--- config.mk ---
export PLATFORM = ihp-sg13g2
export DESIGN_NAME = cricket_match_ctrl
export DESIGN_NICKNAME = d
export VERILOG_FILES = /design/src/rtl/cricket_match_ctrl.sv
export SDC_FILE = /design/constraint.sdc
export NUM_CORES = 1
export LEC_CHECK = 0
export ABC_AREA = 1
export BUFFER_PORTS_ARGS = -buffer_cell sg13g2_buf_1
export CAP_MARGIN = 10
export CORE_MARGIN = 35
export CORE_UTILIZATION = 55
export CTS_BUF_LIST = sg13g2_buf_4 sg13g2_buf_8
export DETAILED_ROUTE_END_ITERATION = 8
export PLACE_DENSITY = 0.82
export RECOVER_POWER = 25
export SKIP_CTS_REPAIR_TIMING = 1
export SLEW_MARGIN = 20
export SYNTH_ARGS = -nofsm -noshare
export SYNTH_HDL_FRONTEND = slang
export SYNTH_SLANG_ARGS = --single-unit
--- constraint.sdc ---
create_clock -name clk -period 2.4 [get_ports clk]
set_input_delay 0.36 -clock clk [delete_from_list [all_inputs] [get_ports clk]]
set_output_delay 0.36 -clock clk [all_outputs]
set_load 0.05 [all_outputs]
--- src/rtl/cricket_match_ctrl.sv ---
// -----------------------------------------------------------------------------
// cricket_match_ctrl
//
// Two-innings limited-overs match controller. It takes one scored delivery per
// cycle, keeps the innings score, wickets and over/ball position, and ends each
// innings on all-out, overs exhausted, or (second innings only) target reached.
// Once the second innings ends it resolves the result as a win, loss or tie.
//
// Parameters:
//   OVERS          overs per innings
//   BALLS_PER_OVER legal balls per over
//   MAX_WICKETS    wickets that end an innings
//   RUN_W          score width; the score saturates at 2^RUN_W-1
//
// Ports:
//   clk, rst       clock (rising edge) and asynchronous active-high reset
//   play           start/resume request; only a rising edge acts
//   ball_valid     a delivery is presented this cycle
//   ball_runs      runs off the bat, 0..6 (7 is treated as 6)
//   ball_wicket    a wicket fell on this delivery (ignored on extras)
//   ball_extra     wide/no-ball: one penalty run, not a legal ball
//   batting_team   0 = team 1 batting, 1 = team 2 batting
//   runs, wickets  current innings score and wickets
//   ball_count     legal balls bowled this innings
//   over_count     completed overs this innings
//   ball_in_over   legal balls into the current over
//   target         team 1 final score + 1 (saturating), 0 before the break
//   innings_over   high in BREAK or DONE
//   game_over      high in DONE
//   winner         00 undecided, 01 team 1, 10 team 2, 11 tie
// -----------------------------------------------------------------------------
module cricket_match_ctrl #(
  parameter int OVERS          = 20,
  parameter int BALLS_PER_OVER = 6,
  parameter int MAX_WICKETS    = 10,
  parameter int RUN_W          = 9,
  localparam int TOTAL_BALLS   = OVERS * BALLS_PER_OVER,
  localparam int BC_W          = $clog2(TOTAL_BALLS + 1)
) (
  input  logic             clk,
  input  logic             rst,
  input  logic             play,
  input  logic             ball_valid,
  input  logic [2:0]       ball_runs,
  input  logic             ball_wicket,
  input  logic             ball_extra,
  output logic             batting_team,
  output logic [RUN_W-1:0] runs,
  output logic [3:0]       wickets,
  output logic [BC_W-1:0]  ball_count,
  output logic [5:0]       over_count,
  output logic [2:0]       ball_in_over,
  output logic [RUN_W-1:0] target,
  output logic             innings_over,
  output logic             game_over,
  output logic [1:0]       winner
);

  // Headroom for the largest single-ball increment (6 runs + 1 penalty).
  localparam int               SUM_W   = RUN_W + 3;
  localparam logic [RUN_W-1:0] RUN_MAX = {RUN_W{1'b1}};

  typedef enum logic [2:0] {
    S_IDLE  = 3'd0,
    S_INN1  = 3'd1,
    S_BREAK = 3'd2,
    S_INN2  = 3'd3,
    S_DONE  = 3'd4
  } state_t;

  state_t           state_reg, state_next;
  logic             play_q_reg;
  logic             batting_reg, batting_next;
  logic [RUN_W-1:0] runs_reg, runs_next;
  logic [RUN_W-1:0] target_reg, target_next;
  logic [3:0]       wickets_reg, wickets_next;
  logic [BC_W-1:0]  ball_count_reg, ball_count_next;
  logic [5:0]       over_count_reg, over_count_next;
  logic [2:0]       ball_in_over_reg, ball_in_over_next;
  logic [1:0]       winner_reg, winner_next;

  // Post-delivery values, used both for the register update and for the
  // termination test so that both see the same edge's result.
  logic             start;
  logic [2:0]       runs_eff;
  logic [SUM_W-1:0] runs_sum;
  logic [RUN_W-1:0] runs_upd;
  logic [RUN_W-1:0] target_upd;
  logic [3:0]       wickets_upd;
  logic [BC_W-1:0]  ball_count_upd;
  logic [5:0]       over_count_upd;
  logic [2:0]       ball_in_over_upd;
  logic             end_by_wickets;
  logic             end_by_balls;
  logic             end_by_chase;
  logic [1:0]       result;

  always_comb begin
    start    = play & ~play_q_reg;
    runs_eff = (ball_runs == 3'd7) ? 3'd6 : ball_runs;
    runs_sum = SUM_W'(runs_reg) + SUM_W'(runs_eff) + SUM_W'(ball_extra);
    runs_upd = (runs_sum > SUM_W'(RUN_MAX)) ? RUN_MAX : runs_sum[RUN_W-1:0];
    target_upd = (runs_upd == RUN_MAX) ? RUN_MAX : runs_upd + RUN_W'(1);

    wickets_upd      = wickets_reg;
    ball_count_upd   = ball_count_reg;
    over_count_upd   = over_count_reg;
    ball_in_over_upd = ball_in_over_reg;
    if (!ball_extra) begin
      wickets_upd    = wickets_reg + 4'(ball_wicket);
      ball_count_upd = ball_count_reg + BC_W'(1);
      if (ball_in_over_reg == 3'(BALLS_PER_OVER - 1)) begin
        ball_in_over_upd = 3'd0;
        over_count_upd   = over_count_reg + 6'd1;
      end else begin
        ball_in_over_upd = ball_in_over_reg + 3'd1;
      end
    end

    end_by_wickets = (wickets_upd == 4'(MAX_WICKETS));
    end_by_balls   = (ball_count_upd == BC_W'(TOTAL_BALLS));
    // Only meaningful in the second innings; target is 0 during the first.
    end_by_chase   = (runs_upd >= target_reg);

    if (runs_upd >= target_reg) begin
      result = 2'b10;
    end else if (runs_upd == target_reg - RUN_W'(1)) begin
      result = 2'b11;
    end else begin
      result = 2'b01;
    end
  end

  always_comb begin
    state_next        = state_reg;
    batting_next      = batting_reg;
    runs_next         = runs_reg;
    target_next       = target_reg;
    wickets_next      = wickets_reg;
    ball_count_next   = ball_count_reg;
    over_count_next   = over_count_reg;
    ball_in_over_next = ball_in_over_reg;
    winner_next       = winner_reg;

    case (state_reg)
      S_IDLE: begin
        if (start) begin
          state_next        = S_INN1;
          batting_next      = 1'b0;
          runs_next         = '0;
          target_next       = '0;
          wickets_next      = '0;
          ball_count_next   = '0;
          over_count_next   = '0;
          ball_in_over_next = '0;
          winner_next       = 2'b00;
        end
      end

      S_INN1, S_INN2: begin
        if (ball_valid) begin
          runs_next         = runs_upd;
          wickets_next      = wickets_upd;
          ball_count_next   = ball_count_upd;
          over_count_next   = over_count_upd;
          ball_in_over_next = ball_in_over_upd;
          if (state_reg == S_INN1) begin
            if (end_by_wickets || end_by_balls) begin
              state_next  = S_BREAK;
              target_next = target_upd;
            end
          end else begin
            if (end_by_wickets || end_by_balls || end_by_chase) begin
              state_next  = S_DONE;
              winner_next = result;
            end
          end
        end
      end

      // Any delivery presented here, even alongside start, is dropped.
      S_BREAK: begin
        if (start) begin
          state_next        = S_INN2;
          batting_next      = 1'b1;
          runs_next         = '0;
          wickets_next      = '0;
          ball_count_next   = '0;
          over_count_next   = '0;
          ball_in_over_next = '0;
        end
      end

      S_DONE: begin
      end

      default: begin
        state_next = S_IDLE;
      end
    endcase
  end

  always_ff @(posedge clk or posedge rst) begin
    if (rst) begin
      state_reg        <= S_IDLE;
      play_q_reg       <= 1'b0;
      batting_reg      <= 1'b0;
      runs_reg         <= '0;
      target_reg       <= '0;
      wickets_reg      <= '0;
      ball_count_reg   <= '0;
      over_count_reg   <= '0;
      ball_in_over_reg <= '0;
      winner_reg       <= 2'b00;
    end else begin
      state_reg        <= state_next;
      play_q_reg       <= play;
      batting_reg      <= batting_next;
      runs_reg         <= runs_next;
      target_reg       <= target_next;
      wickets_reg      <= wickets_next;
      ball_count_reg   <= ball_count_next;
      over_count_reg   <= over_count_next;
      ball_in_over_reg <= ball_in_over_next;
      winner_reg       <= winner_next;
    end
  end

  assign batting_team = batting_reg;
  assign runs         = runs_reg;
  assign wickets      = wickets_reg;
  assign ball_count   = ball_count_reg;
  assign over_count   = over_count_reg;
  assign ball_in_over = ball_in_over_reg;
  assign target       = target_reg;
  assign innings_over = (state_reg == S_BREAK) || (state_reg == S_DONE);
  assign game_over    = (state_reg == S_DONE);
  assign winner       = winner_reg;

endmodule

After elaboration in Yosys (flattened, before gate mapping)
Index checks and enable logic that the tools add are counted.

operators by class
  mux-type cells = 45
  reductions and logical operators = 16
  magnitude comparators = 2
  eq/ne operators = 22
  add/subtract/negate cells = 8
  bitwise logic cells = 3

operators with widths
  cell                   count
  $mux W9                7
  $pmux W9 S2            2
  $mux W3                11
  $mux W6                4
  $mux W7                3
  $ne A2 B2 Y1 const B   9
  $reduce_and A5 Y1      3
  $pmux W7 S2            1
  $mux W2                6
  $mux W4                3
  $pmux W3 S4            1
  $pmux W6 S2            1
  $add A10 B1 Y11        1
  $gt A11 B9 Y1 const B  1
  $add A9 B3 Y10         1
  $add A9 B1 Y9 const B  1
  $eq A3 B3 Y1 const B   3
  $eq A9 B9 Y1           1
  $eq A9 B9 Y1 const B   1
  $ge A9 B9 Y1           1
  $sub A9 B1 Y9 const B  1
  $pmux W4 S2            1
  $add A7 B1 Y7 const B  1
  $eq A7 B7 Y1 const B   1
  21 further kinds       31

storage, ports and cells
  input bits = 9
  logic and storage cells = 106
  output and inout bits = 43
  register bits after elaboration = 45

Longest topological paths before layout
Gate-level depths: netlist of run 1.

  depth in word-level cells = 13
  depth in mapped cells = 26
  depth with buffers taken out = 25

Least setup slack after synthesis of run 1
OpenSTA, ideal clock, no wires.

  kind = input-to-reg
  start point = in ball_runs[1]
  end point = reg winner_reg[1] (netlist: winner[1])
  path slack = 0.255 ns
  required time = 2.282 ns
  library setup time = 0.118 ns
  path buffers = 2
  arrival time = 2.027 ns
  cell stages on the path = 21
  cell sequence = nand2_2 > a21oi_2 > o21ai_1 > nand2_1 > nand2_2 > nand2_2 > nand2_2 > nand3_1 > nor3_2 > nand3_1 > buf_4 > buf_16 > nand2_2 > xnor2_1 > xnor2_1 > nor4_2 > nand3_1 > nor2b_1 > nor2b_1 > nand2_1 > nand2_1

on the way
  word-level cells in the longest chain between the ends = 13
  elaborated cells between the ends (all ways) = 17
  those cells by class = add/sub: 2; order compare: 2; eq/ne: 3; mux: 8; reduce/logical: 2

RTL lines
  item                                                  RTL line  text
  start: declaration                                    44        input logic [2:0] ball_runs,
  $eq A3 B3 Y1                                          100       runs_eff = (ball_runs == 3'd7) ? 3'd6 : ball_runs;
  $mux W3 (*)                                           100
  $add A9 B3 Y10 (*)                                    101       runs_sum = SUM_W'(runs_reg) + SUM_W'(runs_eff) + SUM_W'(ball_extra);
  $add A10 B1 Y11 (*)                                   101
  $gt A11 B9 Y1                                         102       runs_upd = (runs_sum > SUM_W'(RUN_MAX)) ? RUN_MAX : runs_sum[RUN_W-1:0];
  $mux W9 (*)                                           102
  branches (longest 7 deep; another with $ge A9 B9 Y1)  -
  end signal: assignment                                225       winner_reg <= winner_next;
  end: declaration                                      80        logic [1:0] winner_reg, winner_next;

Mark *: on every way between the ends. The select of a mux whose other input is x is not followed.
A chain may end at the register's enable or synchronous reset.

Worst setup path after layout of run 1
Ends and elaborated chain as after synthesis.

==> impl_metrics.env, run 1 <==
export IMPL_syn_inst=374
export IMPL_fmax_mhz=459.4
export IMPL_worst_slew_pin_slew_ns=0.3605
export IMPL_worstReg2RegStart="runs[0]$_DFFE_PP0P_"
export IMPL_drc=0
export IMPL_drt_wl_total_um=10740
export IMPL_final_max_slew_viol_count=0
export IMPL_crit_family="simple AND/OR/NAND/NOR gates"
export IMPL_period_share=0.9069
export IMPL_fin_tns_setup_ns=0
export IMPL_cts_root_buf="buf_4"
export IMPL_fin_crit_ns=2.177
export IMPL_ant_nets=0
export IMPL_hp_start="play"
export IMPL_core_um2=8709
export IMPL_vias_per_cell=5.869
export IMPL_firstDrtPassIters=4
export IMPL_yosysWarnings=1
export IMPL_syn_nets=383
export IMPL_drv_fanout=0
export IMPL_max_vdd_ir_drop_mv=3.476
export IMPL_numCtsBuffers=9
export IMPL_status="finished clean"
export IMPL_hpwlAfterDp_um=8756
export IMPL_row_count=24
export IMPL_grt_start_max_net_pins=9
export IMPL_syn_avg_cell_area_um2=13.67
export IMPL_cp_arrival_ns=2.29
export IMPL_cts_num_sinks=45
export IMPL_slew_headroom=0.8562
export IMPL_grt_pass1_vias=2736
export IMPL_nets=458
export IMPL_placed_area_um2=5548
export IMPL_finalSetupViolCount=0
export IMPL_top_layer_used="Metal4"
export IMPL_clockBufferDepth=2
export IMPL_diodes=0
export IMPL_fin_skew_ns=0.007505
export IMPL_num_vias=2641
export IMPL_critPathMaxFanout=8
export IMPL_p_leak_nw=213.8
export IMPL_fin_cells=450
export IMPL_ios=52
export IMPL_seq_area_frac_synth=0.4312
export IMPL_insertion_delay_ns=0.23
export IMPL_die_w_um=166.4
export IMPL_cp_required_ns=2.51
export IMPL_antenna_found_initial=0
export IMPL_ys_types=29
export IMPL_dieArea_um2=27690
export IMPL_synth_seq_cells=45
export IMPL_synth_area_um2=5113
export IMPL_wl_per_cell_um=23.86
export IMPL_crit_start="ball_runs[1]"
export IMPL_critPathMaxStageDelay_ns=0.21
export IMPL_num_tap_cells=0
export IMPL_finalWeightedCongestion=0.5081
export IMPL_initial_core_util=0.5871
export IMPL_grt_usage=0.05147
export IMPL_htree_num_levels=3
export IMPL_clk_pin_slew_worst_paths_ns=0.05
export IMPL_worstSetupStartpointType="input pin"
export IMPL_die_y_um=166.4
export IMPL_critPathCaptureType="flip-flop"
export IMPL_metal3_length_um=4832
export IMPL_rsz0062_at_grt="false"
export IMPL_worst_path_buf_inv=2
export IMPL_hold_viol_final=0
export IMPL_power_total_mw=1.342
export IMPL_port_buffers=51
export IMPL_crit_chain="buf_1 > nand2_2 > a21oi_2 > o21ai_1 > nand2_1 > nand2_2 > nand2_2 > nand2_2 > nand3_1 > nor3_2 > nand3_1 > buf_4 > nand2_1 > nor2_1 > nor2_1 > xnor2_1 > nor4_2 > nand3_1 > nor2b_1 > nor2b_1 > nand2_1 > nand2_1"
export IMPL_grt_pass1_wl_um=16780
export IMPL_drtIter0Drc=174
export IMPL_max_cap_violations=0
export IMPL_power_density_nw_per_um2=235.7
export IMPL_metal4_length_um=292
export IMPL_overflow=0
export IMPL_area_delta_synth_final_pct=11.36
export IMPL_cp_slowest_cell="nand3_1"
export IMPL_min_path_type="in2reg"
export IMPL_stdcell_area_um2=5694
export IMPL_cts_tree="done"
export IMPL_wl_metal2_um=5611
export IMPL_drive_gt1_frac=0.09333
export IMPL_dp_cells=438
export IMPL_crit_type="in2reg"
synthesized netlist by cell type:
| library cell | n | area [µm²] |
|---|---|---|
| inv_1 | 56 | 304.8 |
| a21o_1 | 2 | 25.40 |
| a22oi_1 | 6 | 65.09 |
| inv_2 | 3 | 21.77 |
| and4_1 | 1 | 14.52 |
| nand4_1 | 3 | 32.66 |
| nor3_2 | 1 | 16.33 |
| nand2_1 | 66 | 479.0 |
| nor2_1 | 35 | 254.0 |
| a21oi_1 | 13 | 117.9 |
| nor2_2 | 4 | 43.55 |
| and3_1 | 1 | 12.70 |
| and2_1 | 3 | 27.22 |
| nand2_2 | 17 | 185.1 |
| xnor2_1 | 21 | 304.8 |
| buf_1 | 2 | 14.52 |
| buf_4 | 1 | 14.52 |
| inv_4 | 1 | 10.89 |
| a221oi_1 | 2 | 29.03 |
| dfrbpq_1 | 45 | 2204 |
| a21oi_2 | 4 | 58.06 |
| xor2_1 | 7 | 101.6 |
| nor4_2 | 1 | 21.77 |
| nor3_1 | 14 | 127.0 |
| nand3_1 | 19 | 172.4 |
| nor2b_1 | 7 | 63.50 |
| nand2b_1 | 3 | 27.22 |
| o21ai_1 | 35 | 317.5 |
| buf_16 | 1 | 45.36 |
cells in the final DEF (no fill, tap or decap), types with 4 or more instances in the layout:
cell type / synthesis / routed
nor3_1: 14 / 14
nand3_1: 19 / 19
nor2b_1: 7 / 7
nor2_2: 4 / 4
nand2_1: 66 / 66
dfrbpq_1: 45 / 45
a21oi_1: 13 / 13
a22oi_1: 6 / 6
xnor2_1: 21 / 21
nor2_1: 35 / 35
inv_1: 56 / 59
buf_1: 2 / 66
a21oi_2: 4 / 4
xor2_1: 7 / 7
buf_4: 1 / 11
o21ai_1: 35 / 35
nand2_2: 17 / 17
path summary, 6_finish.rpt:
path	to	slack (ns)	cells past startpoint
worst max-delay path	winner[1]$_DFFE_PP0P_	0.22	22
worst min-delay path	play_q_reg$_DFF_PP0_	0.23	1
worst max register to register	winner[1]$_DFFE_PP0P_	0.27	20
worst min register to register	winner[1]$_DFFE_PP0P_	0.30	2
max in group asynchronous	target[0]$_DFFE_PP0P_	1.36	4
min in group asynchronous	over_count[3]$_DFFE_PP0P_	0.49	2
where the power goes:
| group | switching, mW | internal [mW] |
|---|---|---|
| clock | 0.170 | 0.142 |
| sequential | 0.000128 | 0.962 |
| combinational | 0.0451 | 0.0230 |
per-stage QoR:
stage	utilization	setup WS (ns)	hold slack, ns
finish	0.6538	0.2233	0.2271
global route	0.6538	0.01805	0.2096
CTS	0.6540	0.2444	0.2191
floorplan	-	0.2553	0.2976
global placement	0.6371	0.1421	0.2857
detailed placement	0.6371	0.01804	0.2860
kinds of logic after synthesis:
kind of cell / synth area share
XOR/XNOR: 0.07949
buffers and inverters: 0.08056
flip-flops: 0.4312
AO/OA/AOI/OAI: 0.1199
AND/OR/NAND/NOR: 0.2889
layout make-up:
| cell class | instances | area, µm² |
|---|---|---|
| inverters | 60 | 337.5 |
| flip-flops and latches | 45 | 2205 |
| fillers | 458 | 3016 |
| repair buffers | 68 | 508.0 |
| clock inverters | 3 | 16.33 |
| multi-input cells | 265 | 2497 |
| clock buffers | 9 | 130.6 |
per-layer routing:
metal | vias to the layer above | global-route usage
Metal2 | 1206 | 0.1263
Metal5 | - | 0
Metal4 | 0 | 0
Metal3 | 48 | 0.08387
Metal1 | 1387 | -
No activity file was read; power rests on OpenSTA's default activity.
==> inputs of run 2 (changes only) <==
--- a/config.mk
+++ b/config.mk
@@ -9,10 +9,11 @@
 export BUFFER_PORTS_ARGS = -buffer_cell sg13g2_buf_1
 export CAP_MARGIN = 10
 export CORE_MARGIN = 35
-export CORE_UTILIZATION = 55
+export CORE_UTILIZATION = 50
 export CTS_BUF_LIST = sg13g2_buf_4 sg13g2_buf_8
 export DETAILED_ROUTE_END_ITERATION = 8
-export PLACE_DENSITY = 0.82
+export MAX_ROUTING_LAYER = Metal4
+export PLACE_DENSITY = 0.76
 export RECOVER_POWER = 25
 export SKIP_CTS_REPAIR_TIMING = 1
 export SLEW_MARGIN = 20
==> run 2 against run 1 <==
Against the previous run:
- clock power hardly changed
- design area did not move
- flip-flop and latch count unchanged
- via count shrank 3.4%
- final cell count increased by 0.44%
- first-iteration DRC count decreased by 27%
- maximum frequency grew 1.7%
- combinational power decreased by 1%
- setup slack improved by 0.036 ns
- largest power group unchanged
- non-clock buffer count grew 2
- highest routed layer unchanged
- global-route usage grew 1.8 points
==> impl_metrics.env, run 2 (synthesized netlist as in run 1, its figures left out) <==
export IMPL_cts_root_buf="buf_4"
export IMPL_initial_core_util=0.5161
export IMPL_fmax_mhz=467.1
export IMPL_combPwrFrac=0.050
export IMPL_min_path_type="in2reg"
export IMPL_fin_tns_setup_ns=0
export IMPL_drive_gt1_frac=0.08850
export IMPL_setup_slack_ns=0.2593
export IMPL_power_density_nw_per_um2=235.7
export IMPL_wl_per_cell_um=23.34
export IMPL_core_um2=9907
export IMPL_drt_wl_total_um=10550
export IMPL_cp_arrival_ns=2.25
export IMPL_die_y_um=171.1
export IMPL_hpwlAfterDp_um=8721
export IMPL_hold_path_end="play_q_reg$_DFF_PP0_"
export IMPL_htree_num_levels=3
export IMPL_cts_tree="done"
export IMPL_numCtsBuffers=9
export IMPL_reg2reg_to="winner[1]$_DFFE_PP0P_"
export IMPL_area_delta_synth_final_pct=11.36
export IMPL_insertion_delay_ns=0.23
export IMPL_finalSetupViolCount=0
export IMPL_rsz0062_at_grt="false"
export IMPL_port_buffers=51
export IMPL_period_share=0.8919
export IMPL_diodes=0
export IMPL_die_w_um=171.1
export IMPL_vias_per_cell=5.646
export IMPL_ios=52
export IMPL_busiest_layer="Metal2"
export IMPL_overflow=0
export IMPL_hold_depth=1
export IMPL_ff2ff_path_depth=20
export IMPL_critPathMaxFanout=4
export IMPL_drv_fanout=0
export IMPL_finalWeightedCongestion=0.6105
export IMPL_hold_ws_ns=0.2231
export IMPL_p_switching_mw=0.2149
export IMPL_worstSetupStartpointType="input pin"
export IMPL_p_seq_frac=0.717
export IMPL_grt_use_metal4=0
export IMPL_use_metal3=0.07922
export IMPL_antenna_found_initial=0
export IMPL_ant_nets=0
export IMPL_p_clk_frac=0.233
export IMPL_metal2_usage=0.1263
export IMPL_final_max_slew_viol_count=0
export IMPL_critPathCaptureType="flip-flop"
export IMPL_power_total_mw=1.342
export IMPL_ff2ff_setup_slack_ns=0.29
export IMPL_worst_slew_pin_slew_ns=0.3393
export IMPL_grt_pass1_vias=2696
export IMPL_grt_pass1_wl_um=16750
export IMPL_firstDrtPassIters=4
export IMPL_max_cap_violations=0
export IMPL_grt_start_max_net_pins=9
export IMPL_drtIter0Drc=127
export IMPL_drc=0
export IMPL_slew_headroom=0.8647
export IMPL_p_leak_nw=283.7
export IMPL_max_vdd_ir_drop_mv=4.278
export IMPL_p_int_mw=1.127
export IMPL_final_common_cell="buf_1"
export IMPL_cp_required_ns=2.51
export IMPL_final_cell_mix="buf_1 (70), nand2_1 (66), inv_1 (59), dfrbpq_1 (45)"
export IMPL_dieArea_um2=29280
export IMPL_worstReg2RegStart="runs[0]$_DFFE_PP0P_"
export IMPL_clockBufferDepth=2
export IMPL_fin_crit_ns=2.141
export IMPL_p_sw_frac=0.1601
export IMPL_row_count=26
export IMPL_n_fill_cell=568
export IMPL_hp_start="play"
export IMPL_grt_usage=0.06941
export IMPL_status="finished clean"
export IMPL_num_tap_cells=0
export IMPL_dpl_worst_slack_ns=0.05773
export IMPL_final_util=0.5747
export IMPL_num_vias=2552
export IMPL_crit_type="in2reg"
export IMPL_fin_skew_ns=0.007144
export IMPL_clk_pin_slew_worst_paths_ns=0.05
export IMPL_cts_num_sinks=45
export IMPL_nets=460
export IMPL_hold_viol_final=0
-- run 2: final cells by class --
cell class | instances | area (µm²) | area share
repair buffers | 70 | 508.0 | 0.08923
multi-input cells | 265 | 2497 | 0.4385
clock buffers | 9 | 130.6 | 0.02294
clock inverters | 3 | 16.33 | 0.002868
inverters | 60 | 337.5 | 0.05927
flip-flops and latches | 45 | 2205 | 0.3872
-- run 2: worst max-delay path by stage --
| stage | startpoint | end | slack, ns | cells past startpoint |
|---|---|---|---|---|
| after global routing | ball_runs[1] | winner[1]$_DFFE_PP0P_ | 0.05 | 21 |
| after CTS | ball_runs[1] | winner[1]$_DFFE_PP0P_ | 0.28 | 22 |
| final | ball_runs[1] | winner[1]$_DFFE_PP0P_ | 0.26 | 22 |
| after global placement | ball_runs[1] | winner[1]$_DFFE_PP0P_ | 0.10 | 22 |
| after floorplan | ball_runs[1] | winner[1]$_DFFE_PP0P_ | 0.26 | 21 |
| after detailed placement | ball_runs[1] | winner[1]$_DFFE_PP0P_ | 0.06 | 22 |
-- run 2: through the flow --
step / area [µm²] / cells
after detailed placement: 5547 / 440
after CTS: 5694 / 452
final: 5694 / 452
after global routing: 5694 / 452
after global placement: 5547 / 440
after floorplan: 5113 / 374
-- run 2: routing by layer --
layer	up-vias	wire length, µm
Metal5	-	0
Metal4	0	200
Metal3	39	4753
Metal2	1129	5595
Metal1	1384	-
-- run 2: power by group through the flow --
stage	combinational, mW	clock [mW]	sequential, mW
after CTS	0.0671	0.322	0.962
after global routing	0.0743	0.355	0.960
after floorplan	0.0475	0	0.975
after global placement	0.0660	0	0.974
final	0.0672	0.313	0.962
after detailed placement	0.0667	0	0.974
-- run 2: worst max-delay path: stages --
cell	delay [ns]
buf_1	0.08
nand2_2	0.05
a21oi_2	0.06
o21ai_1	0.13
nand2_1	0.09
nand2_2	0.05
nand2_2	0.05
nand2_2	0.05
nand3_1	0.10
nor3_2	0.11
buf_1	0.12
xnor2_1	0.12
nand2_2	0.12
nand2_2	0.06
nand2_1	0.06
xor2_1	0.12
nor4_2	0.13
nand3_1	0.13
nor2b_1	0.10
nor2b_1	0.06
nand2_1	0.06
nand2_1	0.03
==> inputs of run 3 (changes only) <==
==> constraint.sdc (replaced) <==
create_clock -name clk -period 2.7 [get_ports clk]
set_input_delay 0.405 -clock clk [delete_from_list [all_inputs] [get_ports clk]]
set_output_delay 0.405 -clock clk [all_outputs]
set_load 0.05 [all_outputs]
==> run 3 against run 2 <==
Against the previous run:
- register-to-register slack better by 0.16 ns
- power shrank 11%
- non-clock buffer count fell by 5
- setup slack improved by 0.13 ns
- design area is 0.64% lower
- flip-flop and latch count stayed put
- global-route usage increased by 0.056 points
- wire length grew 3.1%
- count of clock-buffer cells in the layout did not move
- final cell count down 1.1%
- via count rose by 3.1%
- first-iteration DRC count is 46% higher
- largest power group unchanged
==> impl_metrics.env, run 3 (synthesized netlist as in run 1, its figures left out) <==
export IMPL_status="finished clean"
export IMPL_p_seq_frac=0.718
export IMPL_crit_type="in2reg"
export IMPL_cp_arrival_ns=2.43
export IMPL_grt_pass1_wl_um=16820
export IMPL_fmax_mhz=432.0
export IMPL_hold_path_end="play_q_reg$_DFF_PP0_"
export IMPL_wl_metal2_um=5442
export IMPL_max_cap_violations=0
export IMPL_ff2ff_setup_slack_ns=0.45
export IMPL_reg2reg_to="winner[0]$_DFFE_PP0P_"
export IMPL_crit_start="ball_extra"
export IMPL_ios=52
export IMPL_finalWeightedCongestion=0.6096
export IMPL_wl_per_cell_um=24.33
export IMPL_num_vias=2632
export IMPL_fin_crit_ns=2.315
export IMPL_worstReg2RegStart="runs[0]$_DFFE_PP0P_"
export IMPL_hpwlAfterDp_um=8959
export IMPL_rsz0062_at_grt="false"
export IMPL_firstDrtPassIters=4
export IMPL_drv_fanout=0
export IMPL_placed_area_um2=5510
export IMPL_drt_wl_total_um=10880
export IMPL_clk_pin_slew_worst_paths_ns=0.05
export IMPL_fin_tns_setup_ns=0
export IMPL_worstSetupStartpointType="input pin"
export IMPL_p_leak_nw=285.5
export IMPL_ff2ff_path_depth=25
export IMPL_critPathCaptureType="flip-flop"
export IMPL_dp_cells=435
export IMPL_ant_nets=0
export IMPL_drive_gt1_frac=0.08949
export IMPL_hp_start="play"
export IMPL_overflow=0
export IMPL_clockBufferDepth=2
export IMPL_num_tap_cells=0
export IMPL_slew_headroom=0.8552
export IMPL_max_vdd_ir_drop_mv=2.298
export IMPL_p_clk_frac=0.232
export IMPL_metal3_length_um=4991
export IMPL_setup_slack_ns=0.3849
export IMPL_cts_root_buf="buf_4"
export IMPL_min_path_type="in2reg"
export IMPL_combPwrFrac=0.050
export IMPL_insertion_delay_ns=0.23
export IMPL_htree_num_levels=3
export IMPL_drc=0
export IMPL_fin_skew_ns=0.01162
export IMPL_numCtsBuffers=9
export IMPL_grt_start_max_net_pins=9
export IMPL_initial_core_util=0.5161
export IMPL_fin_cells=447
export IMPL_cts_tree="done"
export IMPL_p_sw_frac=0.1589
export IMPL_p_int_mw=1.001
export IMPL_final_max_slew_viol_count=0
export IMPL_cp_required_ns=2.81
export IMPL_final_common_cell="nand2_1"
export IMPL_metal4_length_um=443
export IMPL_hold_viol_final=0
export IMPL_row_count=26
export IMPL_hold_depth=1
export IMPL_port_buffers=51
export IMPL_p_switching_mw=0.1892
export IMPL_critPathMaxFanout=7
export IMPL_finalSetupViolCount=0
export IMPL_grt_pass1_vias=2668
export IMPL_area_delta_synth_final_pct=10.65
export IMPL_cts_num_sinks=45
export IMPL_vias_per_cell=5.888
export IMPL_core_um2=9907
export IMPL_die_y_um=171.1
export IMPL_die_w_um=171.1
export IMPL_grt_usage=0.06997
export IMPL_dpl_worst_slack_ns=0.1722
export IMPL_period_share=0.8574
export IMPL_dieArea_um2=29280
export IMPL_stdcell_area_um2=5657
export IMPL_diodes=0
export IMPL_power_density_nw_per_um2=210.5
export IMPL_drtIter0Drc=185
export IMPL_nets=455
export IMPL_n_fill_cell=573
export IMPL_final_cell_mix="nand2_1 (66), buf_1 (65), inv_1 (59), dfrbpq_1 (45)"
export IMPL_antenna_found_initial=0
export IMPL_worst_slew_pin_slew_ns=0.3631
run 3: cell count changes in the layout (fill, tap and decap cells not counted):
cell | previous run | this run
buf_1 | 70 | 65
run 3: area by class of cell:
type / instances / area (µm²) / area share
multi-input cells: 265 / 2497 / 0.4413
flip-flops and latches: 45 / 2205 / 0.3897
repair buffers: 65 / 471.7 / 0.08339
inverters: 60 / 337.5 / 0.05965
clock buffers: 9 / 130.6 / 0.02309
clock inverters: 3 / 16.33 / 0.002886
run 3: worst max-delay path, stage by stage:
cell     delay, ns
buf_1         0.14
inv_4         0.06
o21ai_1       0.15
nand2_1       0.09
nand2_2       0.05
nand2_2       0.05
nand2_2       0.05
nand3_1       0.16
nor3_2        0.16
nand3_1       0.15
buf_1         0.17
nand3_1       0.08
nand2_1       0.08
nand2_1       0.05
nand2_1       0.06
nand2_2       0.04
nand2_2       0.04
nand2_2       0.03
nand2_2       0.05
nand2_2       0.03
nand2_2       0.05
nand3_1       0.08
nand2_2       0.08
inv_2         0.04
nand2_1       0.05
nand2_1       0.03
run 3: worst max-delay path by stage:
stage	to	slack [ns]	depth (start not counted)
final	winner[0]$_DFFE_PP0P_	0.38	26
after global routing	winner[0]$_DFFE_PP0P_	0.19	26
after CTS	winner[1]$_DFFE_PP0P_	0.41	20
after detailed placement	winner[0]$_DFFE_PP0P_	0.17	26
after global placement	winner[1]$_DFFE_PP0P_	0.27	20
after floorplan	winner[1]$_DFFE_PP0P_	0.51	21
run 3: power groups by stage:
stage                     logic (mW)  clock network, mW  registers, mW
after global routing          0.0657              0.302          0.854
after floorplan               0.0422                  0          0.867
after detailed placement      0.0591                  0          0.866
final                         0.0594              0.276          0.855
after global placement        0.0580                  0          0.866
after CTS                     0.0594              0.282          0.855
run 3: routing by layer:
| layer | up-vias | part of all wire | track usage |
|---|---|---|---|
| Metal1 | 1380 | - | - |
| Metal2 | 1185 | 0.50 | 0.1228 |
| Metal3 | 67 | 0.46 | 0.08342 |
| Metal4 | 0 | 0.041 | 0 |
| Metal5 | - | 0 | - |
run 3: stage by stage:
stage	util	total power [mW]	hold slack [ns]
floorplan	-	0.9091	0.2976
global placement	0.5562	0.9242	0.2910
detailed placement	0.5562	0.9253	0.2823
CTS	0.5711	1.196	0.2606
global route	0.5711	1.222	0.2446
finish	0.5711	1.191	0.2652
